==> src/rtl/bw_mult_pkg.sv <==
// bw_mult_pkg: shared defaults and tag-width helper for the shared multiplier scheduler
package bw_mult_pkg;
  localparam int N_DEF = 16;
  localparam int NREQ_DEF = 4;
  function automatic int idw(input int n);
    return (n > 1) ? $clog2(n) : 1;
  endfunction
endpackage

==> src/rtl/bw_mult.sv <==
// bw_mult: combinational Baugh-Wooley signed N x N multiplier with 2N-bit product
module bw_mult #(
  parameter int N = 16
) (
  input  logic [N-1:0]   a,
  input  logic [N-1:0]   b,
  output logic [2*N-1:0] p
);
  logic [N-1:0][N-1:0] row;
  for (genvar i = 0; i < N; i++) begin : g_row
    if (i == N-1) begin : g_neg
      assign row[i] = {a[N-1] & b[i], ~(a[N-2:0] & {(N-1){b[i]}})};
    end else begin : g_pos
      assign row[i] = {~(a[N-1] & b[i]), a[N-2:0] & {(N-1){b[i]}}};
    end
  end
  always_comb begin
    p = '0;
    p[2*N-1] = 1'b1;
    p[N] = 1'b1;
    for (int i = 0; i < N; i++) p = p + ((2*N)'(row[i]) << i);
  end
endmodule

==> src/rtl/rr_arbiter.sv <==
// rr_arbiter: round-robin grant search starting at ptr with explicit modulo wrap
module rr_arbiter
  import bw_mult_pkg::*;
#(
  parameter int NREQ = 4,
  parameter int IDW  = idw(NREQ)
) (
  input  logic [NREQ-1:0] req,
  input  logic [IDW-1:0]  ptr,
  input  logic            en,
  output logic [NREQ-1:0] gnt,
  output logic [IDW-1:0]  gnt_idx,
  output logic [IDW-1:0]  next_ptr
);
  logic found;
  function automatic logic [IDW-1:0] wrap(input int v);
    return IDW'((v >= NREQ) ? v - NREQ : v);
  endfunction
  always_comb begin
    found = 1'b0;
    gnt_idx = ptr;
    for (int k = NREQ-1; k >= 0; k--) begin
      if (req[wrap(int'(ptr) + k)]) begin
        found = 1'b1;
        gnt_idx = wrap(int'(ptr) + k);
      end
    end
    gnt = (en && found) ? (NREQ'(1) << gnt_idx) : '0;
    next_ptr = (int'(gnt_idx) == NREQ-1) ? '0 : gnt_idx + 1'b1;
  end
endmodule

==> src/rtl/bw_mult_sched.sv <==
// bw_mult_sched: round-robin sharing of one registered-in/registered-out signed multiplier
module bw_mult_sched
  import bw_mult_pkg::*;
#(
  parameter int N    = N_DEF,
  parameter int NREQ = NREQ_DEF,
  parameter int IDW  = idw(NREQ)
) (
  input  logic              clk,
  input  logic              rst,
  input  logic [NREQ-1:0]   req_valid,
  output logic [NREQ-1:0]   req_ready,
  input  logic [NREQ*N-1:0] req_a,
  input  logic [NREQ*N-1:0] req_b,
  output logic              rsp_valid,
  input  logic              rsp_ready,
  output logic [IDW-1:0]    rsp_id,
  output logic [2*N-1:0]    rsp_p
);
  logic           s1_valid, s1_adv, s2_adv, accept;
  logic [N-1:0]   op_a, op_b;
  logic [IDW-1:0] op_id, ptr, gnt_idx, next_ptr;
  logic [2*N-1:0] prod;
  assign s2_adv = !rsp_valid || rsp_ready;
  assign s1_adv = !s1_valid || s2_adv;
  assign accept = |req_ready;
  rr_arbiter #(.NREQ(NREQ), .IDW(IDW)) u_arb (
    .req     (req_valid),
    .ptr     (ptr),
    .en      (s1_adv && !rst),
    .gnt     (req_ready),
    .gnt_idx (gnt_idx),
    .next_ptr(next_ptr)
  );
  bw_mult #(.N(N)) u_mult (
    .a(op_a),
    .b(op_b),
    .p(prod)
  );
  always_ff @(posedge clk) begin
    if (rst) begin
      s1_valid  <= 1'b0;
      op_a      <= '0;
      op_b      <= '0;
      op_id     <= '0;
      ptr       <= '0;
      rsp_valid <= 1'b0;
      rsp_p     <= '0;
      rsp_id    <= '0;
    end else begin
      if (s1_adv) s1_valid <= accept;
      if (accept) begin
        op_a  <= req_a[gnt_idx*N +: N];
        op_b  <= req_b[gnt_idx*N +: N];
        op_id <= gnt_idx;
        ptr   <= next_ptr;
      end
      if (s2_adv) begin
        rsp_valid <= s1_valid;
        rsp_p     <= prod;
        rsp_id    <= op_id;
      end
    end
  end
endmodule

==> config.mk <==
export PLATFORM = ihp-sg13g2
export DESIGN_NAME = bw_mult_sched
export DESIGN_NICKNAME = d
export VERILOG_FILES = /design/src/rtl/bw_mult_pkg.sv /design/src/rtl/bw_mult.sv /design/src/rtl/rr_arbiter.sv /design/src/rtl/bw_mult_sched.sv
export SDC_FILE = /design/constraint.sdc
export NUM_CORES = 1
export LEC_CHECK = 0
export BUFFER_PORTS_ARGS = -buffer_cell sg13g2_buf_2
export CAP_MARGIN = 5
export CORE_MARGIN = 20
export CORE_UTILIZATION = 58
export CTS_CLUSTER_SIZE = 4
export DETAILED_ROUTE_END_ITERATION = 10
export GPL_TIMING_DRIVEN = 1
export PLACE_DENSITY = 0.78
export SLEW_MARGIN = 15
export SYNTH_ARGS = -nofsm -noshare
export SYNTH_HDL_FRONTEND = slang
export SYNTH_SLANG_ARGS = --single-unit
==> constraint.sdc <==
create_clock -name clk -period 3.5 [get_ports clk]
set_input_delay 0.175 -clock clk [delete_from_list [all_inputs] [get_ports clk]]
set_output_delay 0.175 -clock clk [all_outputs]
set_load 0.01 [all_outputs]
==> reports/metrics.yaml, run 1 <==
sta:
  finalSetupViolCount: 15
  final_max_slew_viol_count: 0
  finClkSkew_ns: 0.00651
  fanout_violations: 1
  grt_setup_unrepaired: "yes"
  clock.fmax_mhz: 242
  period_share_pct: 118
  max_slew.worst_pin.slew_ns: 0.458
  final_period_minus_worst_setup_slack_ns: 4.14
  post-route-worst-setup-slack_ns: -0.637
  worst_slew_margin_rel_pct: 81.7
  report.final.hold_viol_count: 0
worst_setup_path:
  path_buf_inv: 5
  timing.critical_path.depth: 28
  rr_endpoint: "rsp_p[31]"
  regToRegStartpoint: "op_a[9]"
  worst_r2r_path_cells: 28
  cp_slowest_cell: "sg13g2_nor4_2"
  crit_path_max_fanout: 8
  required_ns: 3.68
  arrival_ns: 4.32
  endpoint_kind: "flip-flop"
  timing.critical_path.from_type: "flip-flop"
  critPathKind: "flip-flop to flip-flop"
  critPathMaxStageDelay_ns: 0.24
  critPathCapture: "rsp_p[31]"
  path_delay_family: "simple AND/OR/NAND/NOR gates"
  rrSetupSlack_ns: -0.64
  timing.critical_path.from: "op_a[9]"
pwr:
  power_density_normalized_to_cell_area_nw_per_um2: 409
  leakage_nw: 1000
  power_report.internal_total_w: 0.00803
  comb_power_share_pct: 83.1
  p_clk_share_pct: 6.6
  seq_power_share_pct: 10.3
  ir_drop_v: 0.0229
  sw_frac_of_total_pct: 48.1
  power_spent_charging_and_discharging_nets_w: 0.00744
min_path:
  timing.hold.worst.start: "rst"
  holdCritPathClass: "input pin to flip-flop"
routing:
  drt_first_iter_violations: 1881
  via_per_inst: 6.22
  drtAntennaViolNets: 0
  metal4WireLength_um: 11400
  routedWlPerCell_um: 24.1
  drt-pass1-iter-count: 5
  route.layer.metal2.wl_um: 41300
  detail_route.drc_violations: 0
  detailroute.wirelength.metal3_um: 31000
  routed-via-count: 21600
  routed_wirelength_um: 83700
yosys:
  avgSynthCellArea_um2: 11.7
  synthesis.instances: 2501
  ys.warnings.count: 1
  top_cell_type_by_total_area_after_synthesis: "sg13g2_xnor2_1"
  post_synth_most_frequent_cells: "sg13g2_nand2_1 (434), sg13g2_xnor2_1 (318), sg13g2_o21ai_1 (246)"
  synthesis.area_um2: 29100
  netlist_top_cells_area: "sg13g2_xnor2_1 (16%), sg13g2_dfrbpq_1 (12%), sg13g2_nand2_1 (11%)"
  synth-seq-cells: 72
  synth_flop_cell: "sg13g2_dfrbpq_1"
  synth.yosys.seq_area_share_pct: 12.1
  yosys.cell_types.count: 38
  synthMostInstantiatedCell: "sg13g2_nand2_1"
  yosys.area.top_type_share_pct: 15.8
clock_network:
  number_of_sinks_driven_by_the_clock_tree: 72
  cts.reportedPaths.clkPinSlew_ns: 0.03
  clock-root-buffer: "sg13g2_buf_8"
  cts_tree: "built"
  clock_latency_ns: 0.30
  numCtsBuffers: 17
  ctsHtreeMaxLevel: 4
  clock_tree.buffer_depth: 2
global_routing:
  grt_overflow_total: 0
  groute.layer.metal4.usage_pct: 2.60
  globalRoutemetal3Util_pct: 20.3
  grt_metal2_usage_pct: 41.7
  global_route.peak_usage_layer: "Metal2"
  grt_antenna_before_repair: 0
  via_count_of_the_first_global_routing_pass: 19600
  grt_start_max_net_pins: 17
  wire_length_of_the_first_global_routing_pass_um: 130000
  gr-usage-all-layers_pct: 15.5
layout:
  antenna-diode-count: 0
  flow.area_growth_from_synthesis_pct: 29.8
  layout.core_utilization_pct: 77.2
  final_layout_size_suffix_gt1_share_pct: 14.8
  final_net_count: 3599
place:
  place_ws_ns: -0.643
  half_perimeter_wire_length_after_placement_um: 64400
  finalWeightedCongestion: 0.692
  io_buffers: 173
die:
  ioPinCount: 174
  width_of_the_chip_um: 264
  initial_core_util_pct: 59.4
  rows: 58
  well_tap_count: 0
  die_height_um: 264
  floorplan.die_area_um2: 69800
  design.core.area_um2: 49000
outcome:
  violations: "max-fanout violations, negative setup slack"
  status: "finished with violations"
run:
  max_cap_violations: 0
## layer usage
| layer | vias up | share of wire, % |
|---|---|---|
| Metal3 | 1644 | 37 |
| Metal2 | 9653 | 49 |
| Metal4 | 16 | 14 |
| Metal5 | - | 0.072 |
| Metal1 | 10300 | - |
## cells by family (layout without fill, tap and decap cells)
logic type      count (synthesis)  after routing  synth area share [%]
compound gates                543            543                  18.6
xor+xnor                      414            414                  20.6
buf+inv                       336           1234                  12.1
other cells                     1             72                0.0249
flops                          72             72                  12.1
simple gates                 1094           1094                  31.9
mux                            41             41                  4.74
## worst register-to-register path, delay by kind of cell, from the launching register on
family / cells / stage delay [ns]
xor+xnor: 6 / 0.97
buf+inv: 5 / 0.69
flops: 1 / 0.22
simple gates: 9 / 1.19
compound gates: 8 / 0.95
## worst min path at each step
stage / to / slack, ns / cells after the start
after floorplan: rsp_valid / 0.27 / 2
final: op_id[1] / 0.05 / 2
after CTS: op_id[1] / 0.03 / 2
after global placement: rsp_valid / 0.28 / 2
after global routing: op_id[1] / 0.03 / 2
after detailed placement: rsp_valid / 0.28 / 2
## placed cells by master, fill, tap and decap left out, drive strengths merged, types with 55 or more instances in the layout
cell type | synthesis | routed
a22oi | 78 | 78
xor2 | 96 | 96
tiehi | 1 | 72
nand3 | 55 | 55
o21ai | 246 | 246
nand2 | 441 | 441
and2 | 56 | 56
xnor2 | 318 | 318
nor2 | 168 | 168
inv | 69 | 77
nand2b | 86 | 86
buf | 267 | 1157
nand4 | 60 | 60
a21oi | 145 | 145
or2 | 56 | 56
dfrbpq | 72 | 72
## power by group through the flow
stage | Clock (W) | Sequential [W] | Combinational, W
CTS | 0.00103 | 0.00160 | 0.0123
global placement | 0 | 0.00159 | 0.0104
finish | 0.00102 | 0.00160 | 0.0129
floorplan | 0 | 0.00156 | 0.00802
global route | 0.00107 | 0.00161 | 0.0141
detailed placement | 0 | 0.00160 | 0.0109
## metrics by stage
step / power (W) / cell area (um2) / TNS (ns) / hold slack (ns) / std cells
3_3_place_gp: 0.0120 / 34200 / -2.48 / 0.281 / 3243
3_5_place_dp: 0.0125 / 34200 / -5.56 / 0.282 / 3244
4_1_cts: 0.0149 / 37600 / -3.10 / 0.0251 / 3467
6_report: 0.0155 / 37800 / -6.29 / 0.0489 / 3470
2_1_floorplan: 0.00958 / 29700 / -0.0768 / 0.270 / 2572
5_1_grt: 0.0168 / 37800 / -11.14 / 0.0257 / 3470
## area by class of cell
class                           count  area (um2)
Clock inverter                      8        43.5
Multi-Input combinational cell   2092       22500
Tie cell                           72         523
Clock buffer                       17         749
Fill cell                        2155       11200
Timing Repair Buffer             1140       10100
Inverter                           69         379
Sequential cell                    72        3570
## sequential cells by signal (all words and copies together) (netlist names)
signal     count
op_a          16
op_b          16
op_id          2
ptr            2
rsp_id         2
rsp_p         32
rsp_valid      1
s1_valid       1
## repair_timing
item / CTS / global route
pin swaps: 180 / 110
endpoints found under the setup margin: 15 / 18
setup buffers: 207 / 50
hold buffers: 0 / 0
resized for setup: 178 / 45
No activity file was read; power rests on OpenSTA's default activity.
==> run 2, diff against run 1 <==
HOLD_SLACK_MARGIN = 0.06   (was default)
==> run 2 against run 1 <==
  * The run still ends with max-fanout violations, negative setup slack unresolved
  * Clock power hardly changed
  * Highest routed layer unchanged
  * Critical path type unchanged
  * Sequential share of layout area hardly changed
  * Largest power group unchanged
  * Wire length hardly changed
  * Combinational power hardly changed
  * Critical endpoint is now rsp_p[27]
  * Via count hardly changed
  * Sequential cell count stayed put
==> reports/metrics.yaml, run 2 (synthesis gave the netlist of run 1 again) <==
outcome:
  status: "finished with violations"  # unchanged
  violations: "max-fanout violations, negative setup slack"  # unchanged
routing:
  route.layer.metal2.wl_um: 41400  # was 41300 um
  detailroute.wirelength.metal3_um: 30900  # was 31000 um
  metal4WireLength_um: 11400  # about the same
  routed-via-count: 21600  # about the same
  drtAntennaViolNets: 0  # unchanged
  via_per_inst: 6.22  # about the same
  drt-pass1-iter-count: 5  # unchanged
  detail_route.drc_violations: 0  # unchanged
  route.top_layer_used: "Metal5"  # unchanged
  routed_wirelength_um: 83700  # about the same
  routedWlPerCell_um: 24.1  # about the same
  drt_first_iter_violations: 1875  # was 1881
layout:
  flow.area_growth_from_synthesis_pct: 29.9  # was 29.8%
  most-common-layout-cells: "sg13g2_buf_1 (777), sg13g2_nand2_1 (406), sg13g2_xnor2_1 (318)"  # unchanged
  multi_input_comb_area_um2: 22500  # unchanged
  count_of_fill_cells_added_during_filler_insertion: 2152  # was 2155
  antenna-diode-count: 0  # unchanged
  final_layout_size_suffix_gt1_share_pct: 14.8  # about the same
  final-seq-area_um2: 3570  # unchanged
  commonest_non_fill_non_tap_cell_in_the_layout: "sg13g2_buf_1"  # unchanged
  post_layout_nonfiller_instances: 3471  # was 3470
  max_reg_flops: 32  # unchanged
  biggestRegsByFlops: "rsp_p (32), op_a (16), op_b (16)"  # unchanged
  largest-register: "rsp_p"  # unchanged
  final_net_count: 3600  # was 3599
worst_setup_path:
  arrival_ns: 4.34  # was 4.32 ns
  timing.critical_path.from_type: "flip-flop"  # unchanged
  endpoint_kind: "flip-flop"  # unchanged
  critPathMaxStageDelay_ns: 0.25  # was 0.24 ns
  crit_path_max_fanout: 8  # unchanged
  critPathKind: "flip-flop to flip-flop"  # unchanged
  cp_slowest_cell: "sg13g2_nor4_2"  # unchanged
  cpMostUsedCell: "sg13g2_xnor2_1"
  required_ns: 3.67  # was 3.68 ns
global_routing:
  via_count_of_the_first_global_routing_pass: 19600  # about the same
  grt_overflow_total: 0  # unchanged
  grt_start_max_net_pins: 17  # unchanged
  wire_length_of_the_first_global_routing_pass_um: 130000  # about the same
  gr-usage-all-layers_pct: 15.5  # about the same
  grt_antenna_before_repair: 0  # unchanged
sta:
  final_max_slew_viol_count: 0  # unchanged
  max_slew.worst_pin.slew_ns: 0.465  # was 0.458 ns
  fanout_violations: 1  # unchanged
  report.final.hold_viol_count: 0  # unchanged
  finalSetupViolCount: 15  # unchanged
  clock.fmax_mhz: 240  # was 242 MHz
  grt_setup_unrepaired: "yes"  # unchanged
  post-route-worst-setup-slack_ns: -0.668  # was -0.637 ns
  finClkSkew_ns: 0.00577  # was 0.00651 ns
  totalNegativeSetupSlack_ns: -6.59  # was -6.29 ns
  worst_slew_margin_rel_pct: 81.5  # was 81.7%
  period_share_pct: 119  # was 118%
  final_period_minus_worst_setup_slack_ns: 4.17  # was 4.14 ns
  fin_hold_ws_ns: 0.213  # was 0.0489 ns
place:
  finalWeightedCongestion: 0.692  # unchanged
  dp.cells: 3244  # unchanged
  half_perimeter_wire_length_after_placement_um: 64400  # unchanged
  io_buffers: 173  # unchanged
clock_network:
  ctsHtreeMaxLevel: 4  # unchanged
  cts_tree: "built"  # unchanged
  clock-root-buffer: "sg13g2_buf_8"  # unchanged
  clock_tree.buffer_depth: 2  # unchanged
  clock_latency_ns: 0.30  # about the same
  cts.reportedPaths.clkPinSlew_ns: 0.03  # about the same
  numCtsBuffers: 17  # unchanged
  number_of_sinks_driven_by_the_clock_tree: 72  # unchanged
die:
  well_tap_count: 0  # unchanged
  floorplan.die_area_um2: 69800  # unchanged
  die_height_um: 264  # unchanged
  ioPinCount: 174  # unchanged
  design.core.area_um2: 49000  # unchanged
  width_of_the_chip_um: 264  # unchanged
  rows: 58  # unchanged
  initial_core_util_pct: 59.4  # unchanged
pwr:
  power_density_normalized_to_cell_area_nw_per_um2: 409  # about the same
  leakage_nw: 1000  # about the same
  ir_drop_v: 0.0228  # was 0.0229 V
min_path:
  holdCritPathClass: "input pin to flip-flop"  # unchanged
run:
  max_cap_violations: 0  # unchanged
## run 2: worst paths after layout
| check | slack (ns) | end | cells after the start | startpoint |
|---|---|---|---|---|
| setup / recovery | -0.67 | rsp_p[27] | 29 | op_a[9] |
| hold reg to reg | 0.29 | rsp_valid | 2 | s1_valid |
| hold / removal | 0.21 | rsp_id[0] | 4 | rsp_ready |
| setup reg to reg | -0.67 | rsp_p[27] | 29 | op_a[9] |
## run 2: layout make-up
cell class	count	area share, %
clock buffer	17	1.98
inverter	69	1.00
timing repair buffer	1141	26.7
clock inverter	8	0.115
multi-input combinational	2092	59.4
sequential	72	9.44
tie	72	1.38
## run 2: power by group
group	switching (W)	internal, W	total, W
combinational	0.00699	0.00586	0.0129
clock	0.000336	0.000691	0.00103
sequential	0.000108	0.00149	0.00159
total	0.00744	0.00803	0.0155
## run 2: critical path, delay by kind of cell (launching register included)
family | cells | cell delay, ns
xor gates and xnor gates | 7 | 1.09
DFF | 1 | 0.22
buffers and inverters | 6 | 0.80
and+or+nand+nor | 8 | 0.95
AOI/OAI and AO/OA | 8 | 0.98
## run 2: per-layer routing
| layer | global-route usage [%] | up-vias |
|---|---|---|
| Metal1 | - | 10300 |
| Metal4 | 2.60 | 10 |
| Metal2 | 41.7 | 9612 |
| Metal3 | 20.2 | 1668 |
| Metal5 | 0 | - |
## run 2: through the flow
| step | utilization, % | worst slack (ns) | total power, W | cell area (um2) |
|---|---|---|---|---|
| 3_5_place_dp | 69.8 | -0.643 | 0.0125 | 34200 |
| 5_1_grt | 77.2 | -1.00 | 0.0168 | 37900 |
| 2_1_floorplan | - | -0.0394 | 0.00958 | 29700 |
| 3_3_place_gp | 69.8 | -0.351 | 0.0120 | 34200 |
| 6_report | 77.2 | -0.668 | 0.0155 | 37900 |
| 4_1_cts | 76.6 | -0.302 | 0.0149 | 37600 |
## run 2: repair_timing
item | CTS | global route
gates resized for setup | 178 | 45
hold buffers | 1 | 0
setup buffers | 207 | 50
endpoints found under the hold margin | 3 | 0
endpoints found under the setup margin | 15 | 18
pin swaps | 180 | 110
==> run 3, diff against run 2 <==
ABC_AREA = 1   (was default)
CORE_UTILIZATION = 57   (was 58)
GPL_TIMING_DRIVEN = 0   (was 1)
SLEW_MARGIN = 20   (was 15)
==> run 3 against run 2 <==
  * The run still ends with max-fanout violations, negative setup slack unresolved
  * Wire length down 17%
  * Clock skew up 0.0055 ns
  * Synthesized cell count down 8.3%
  * Utilization down 2.6 points
  * Count of clock-buffer cells in the layout unchanged
  * Setup slack better by 0.33 ns
  * Hold slack worse by 0.14 ns
  * Register-to-register slack better by 0.33 ns
  * Synthesized area down 14%
  * Die area down 10%
  * First-iteration DRC count down 27%
  * Critical path depth up 15
  * Critical path type unchanged
  * Critical endpoint is now rsp_p[31]
  * Largest cell class unchanged
  * Highest routed layer unchanged
==> reports/metrics.yaml, run 3 <==
layout:
  final_net_count: 3084  # was 3600
  flow.area_growth_from_synthesis_pct: 27.0  # was 29.9%
  final_layout_size_suffix_gt1_share_pct: 19.7  # was 14.8%
  biggestRegsByFlops: "rsp_p (32), op_a (16), op_b (16)"  # unchanged
  post_layout_nonfiller_instances: 2955  # was 3471
  largest-register: "rsp_p"  # unchanged
  layout.core_utilization_pct: 74.6  # was 77.2%
  commonest_non_fill_non_tap_cell_in_the_layout: "sg13g2_nand2_1"  # was sg13g2_buf_1
  max_reg_flops: 32  # unchanged
  most-common-layout-cells: "sg13g2_nand2_1 (489), sg13g2_buf_1 (379), sg13g2_xnor2_1 (242)"  # was sg13g2_buf_1 (777), sg13g2_nand2_1 (406), sg13g2_xnor2_1 (318)
  antenna-diode-count: 0  # unchanged
routing:
  routedWlPerCell_um: 23.5  # was 24.1 um
  routed_wirelength_um: 69400  # was 83700 um
  drtAntennaViolNets: 0  # unchanged
  drt_first_iter_violations: 1373  # was 1875
  drt-pass1-iter-count: 5  # unchanged
  routed-via-count: 17100  # was 21.6k
  detail_route.drc_violations: 0  # unchanged
  via_per_inst: 5.80  # was 6.22
sta:
  report.final.hold_viol_count: 0  # unchanged
  finClkSkew_ns: 0.0113  # was 0.00577 ns
  grt_setup_unrepaired: "yes"  # unchanged
  finalSetupViolCount: 12  # was 15
  final_period_minus_worst_setup_slack_ns: 3.83  # was 4.17 ns
  post-route-worst-setup-slack_ns: -0.334  # was -0.668 ns
  totalNegativeSetupSlack_ns: -2.68  # was -6.59 ns
  clock.fmax_mhz: 261  # was 240 MHz
  worst_slew_margin_rel_pct: 87.0  # was 81.5%
  final_max_slew_viol_count: 0  # unchanged
  period_share_pct: 110  # was 119%
  fanout_violations: 1  # unchanged
  max_slew.worst_pin.slew_ns: 0.326  # was 0.465 ns
die:
  well_tap_count: 0  # unchanged
  floorplan.die_area_um2: 62500  # was 69800 um2
  initial_core_util_pct: 58.7  # was 59.4%
  design.core.area_um2: 42800  # was 49000 um2
  ioPinCount: 174  # unchanged
  die_height_um: 250  # was 264 um
  width_of_the_chip_um: 250  # was 264 um
  rows: 54  # was 58
yosys:
  post_synth_most_frequent_cells: "sg13g2_nand2_1 (539), sg13g2_xnor2_1 (242), sg13g2_inv_1 (212)"  # was sg13g2_nand2_1 (434), sg13g2_xnor2_1 (318), sg13g2_o21ai_1 (246)
  synth-seq-cells: 72  # unchanged
  yosys.cell_types.count: 32  # was 38
  ys.warnings.count: 1  # unchanged
  synthesis.area_um2: 25100  # was 29100 um2
  synth.yosys.seq_area_share_pct: 14.0  # was 12.1%
  synth_flop_cell: "sg13g2_dfrbpq_1"  # unchanged
  avgSynthCellArea_um2: 11.0  # was 11.7 um2
  xor_xnor_fraction_of_synth_area_pct: 23.0  # was 20.6%
  yosys.area.top_type_share_pct: 15.6  # was 15.8%
  synth.mux.area_fraction_pct: 0  # was 4.74%
  top_cell_type_by_total_area_after_synthesis: "sg13g2_nand2_1"  # was sg13g2_xnor2_1
  dominant_combinational_cell_family_by_area_after_synthesis: "simple AND/OR/NAND/NOR gates"  # unchanged
  synth-compound-area-share_pct: 16.3  # was 18.6%
  synthesis.instances: 2294  # was 2501
  synthMostInstantiatedCell: "sg13g2_nand2_1"  # unchanged
  netlist_top_cells_area: "sg13g2_nand2_1 (16%), sg13g2_dfrbpq_1 (14%), sg13g2_xnor2_1 (14%)"  # was sg13g2_xnor2_1 (16%), sg13g2_dfrbpq_1 (12%), sg13g2_nand2_1 (11%)
  synthSimpleGateAreaFrac_pct: 35.2  # was 31.9%
worst_setup_path:
  path_delay_family: "simple AND/OR/NAND/NOR gates"  # was XOR/XNOR gates
  rrSetupSlack_ns: -0.33  # was -0.67 ns
  timing.critical_path.depth: 44  # was 29
  regToRegStartpoint: "op_b[3]"  # was op_a[9]
  path_buf_inv: 12  # was 6
  rr_endpoint: "rsp_p[31]"  # was rsp_p[27]
  worst_r2r_path_cells: 44  # was 29
  arrival_ns: 4.02  # was 4.34 ns
  timing.critical_path.from_type: "flip-flop"  # unchanged
  endpoint_kind: "flip-flop"  # unchanged
  crit_path_max_fanout: 5  # was 8
  cpMostUsedCell: "sg13g2_nand2_2"  # was sg13g2_xnor2_1
  critPathKind: "flip-flop to flip-flop"  # unchanged
  critPathMaxStageDelay_ns: 0.22  # was 0.25 ns
  cp_slowest_cell: "sg13g2_xnor2_1"  # was sg13g2_nor4_2
  required_ns: 3.68  # was 3.67 ns
outcome:
  status: "finished with violations"  # unchanged
  violations: "max-fanout violations, negative setup slack"  # unchanged
clock_network:
  clock_tree.buffer_depth: 2  # unchanged
  cts.reportedPaths.clkPinSlew_ns: 0.03  # about the same
  ctsHtreeMaxLevel: 4  # unchanged
  cts_tree: "built"  # unchanged
  post_cts_hold_buffer_count: 0  # was 1
  clock-root-buffer: "sg13g2_buf_8"  # unchanged
  clock_latency_ns: 0.31  # was 0.30 ns
  numCtsBuffers: 17  # unchanged
  number_of_sinks_driven_by_the_clock_tree: 72  # unchanged
run:
  max_cap_violations: 0  # unchanged
global_routing:
  wire_length_of_the_first_global_routing_pass_um: 103000  # was 130000 um
  via_count_of_the_first_global_routing_pass: 15400  # was 19.6k
  grt_start_max_net_pins: 17  # unchanged
  gr-usage-all-layers_pct: 14.1  # was 15.5%
  grt_antenna_before_repair: 0  # unchanged
  grt_overflow_total: 0  # unchanged
place:
  dp.cells: 2620  # was 3244
  finalWeightedCongestion: 0.659  # was 0.692
  place_ws_ns: -0.584  # was -0.643 ns
  io_buffers: 172  # was 173
  half_perimeter_wire_length_after_placement_um: 51900  # was 64400 um
min_path:
  holdCritPathClass: "input pin to flip-flop"  # unchanged
  timing.hold.worst.start: "rst"  # was rsp_ready
  hold_path_end: "rsp_p[0]"  # was rsp_id[0]
  timing.hold.worst_path_depth: 2  # was 4
-- run 3: through the flow --
stage,area [um2],hold WS [ns]
after floorplan,25700,0.285
after global placement,27200,0.279
after detailed placement,27800,0.286
after CTS,31200,0.0617
after global routing,31900,0.0673
final,31900,0.0732
-- run 3: per-layer routing --
metal	global-route usage [%]	wire (um)
Metal2	38.1	35400
Metal3	19.0	26100
Metal4	1.60	7830
Metal5	0	52
-- run 3: final cells by class --
cell class	instances	area, um2
timing repair buffer	569	5110
clock inverter	8	43.5
fill	2036	10900
multi-input combinational	1888	19200
inverter	220	1220
tie	72	523
sequential	72	3530
clock buffer	17	749
buffer	109	1600
-- run 3: worst reg2reg max path: cells and delay by family (launching register included) --
family / cells / stage delay, ns
buffers and inverters: 12 / 0.91
flip-flops: 1 / 0.18
AO/OA/AOI/OAI: 4 / 0.27
XOR/XNOR: 4 / 0.61
AND/OR/NAND/NOR: 24 / 1.76
-- run 3: how the worst max path moves through the flow --
stage,startpoint,end,slack (ns)
CTS,op_b[2],rsp_p[31],-0.10
global route,op_b[3],rsp_p[31],-0.65
floorplan,op_b[1],rsp_p[28],0.35
global placement,op_b[1],rsp_p[28],-0.05
detailed placement,op_b[4],rsp_p[29],-0.58
finish,op_b[3],rsp_p[31],-0.33
-- run 3: what timing repair did --
action / CTS / global route
gates cloned: 0 / 0
setup buffers: 253 / 122
endpoints found under the setup margin: 12 / 17
pin swaps: 92 / 150
gates resized for setup: 132 / 103
-- run 3: logic make-up after synthesis --
kind of cell    after synthesis
simple gates               1082
compound gates              407
xor+xnor                    399
buf+inv                     333
flops                        72
other cells                   1
Power of run 3 is not shown: default switching activity piles up to over one toggle a cycle in this logic, so the estimate is an artifact.
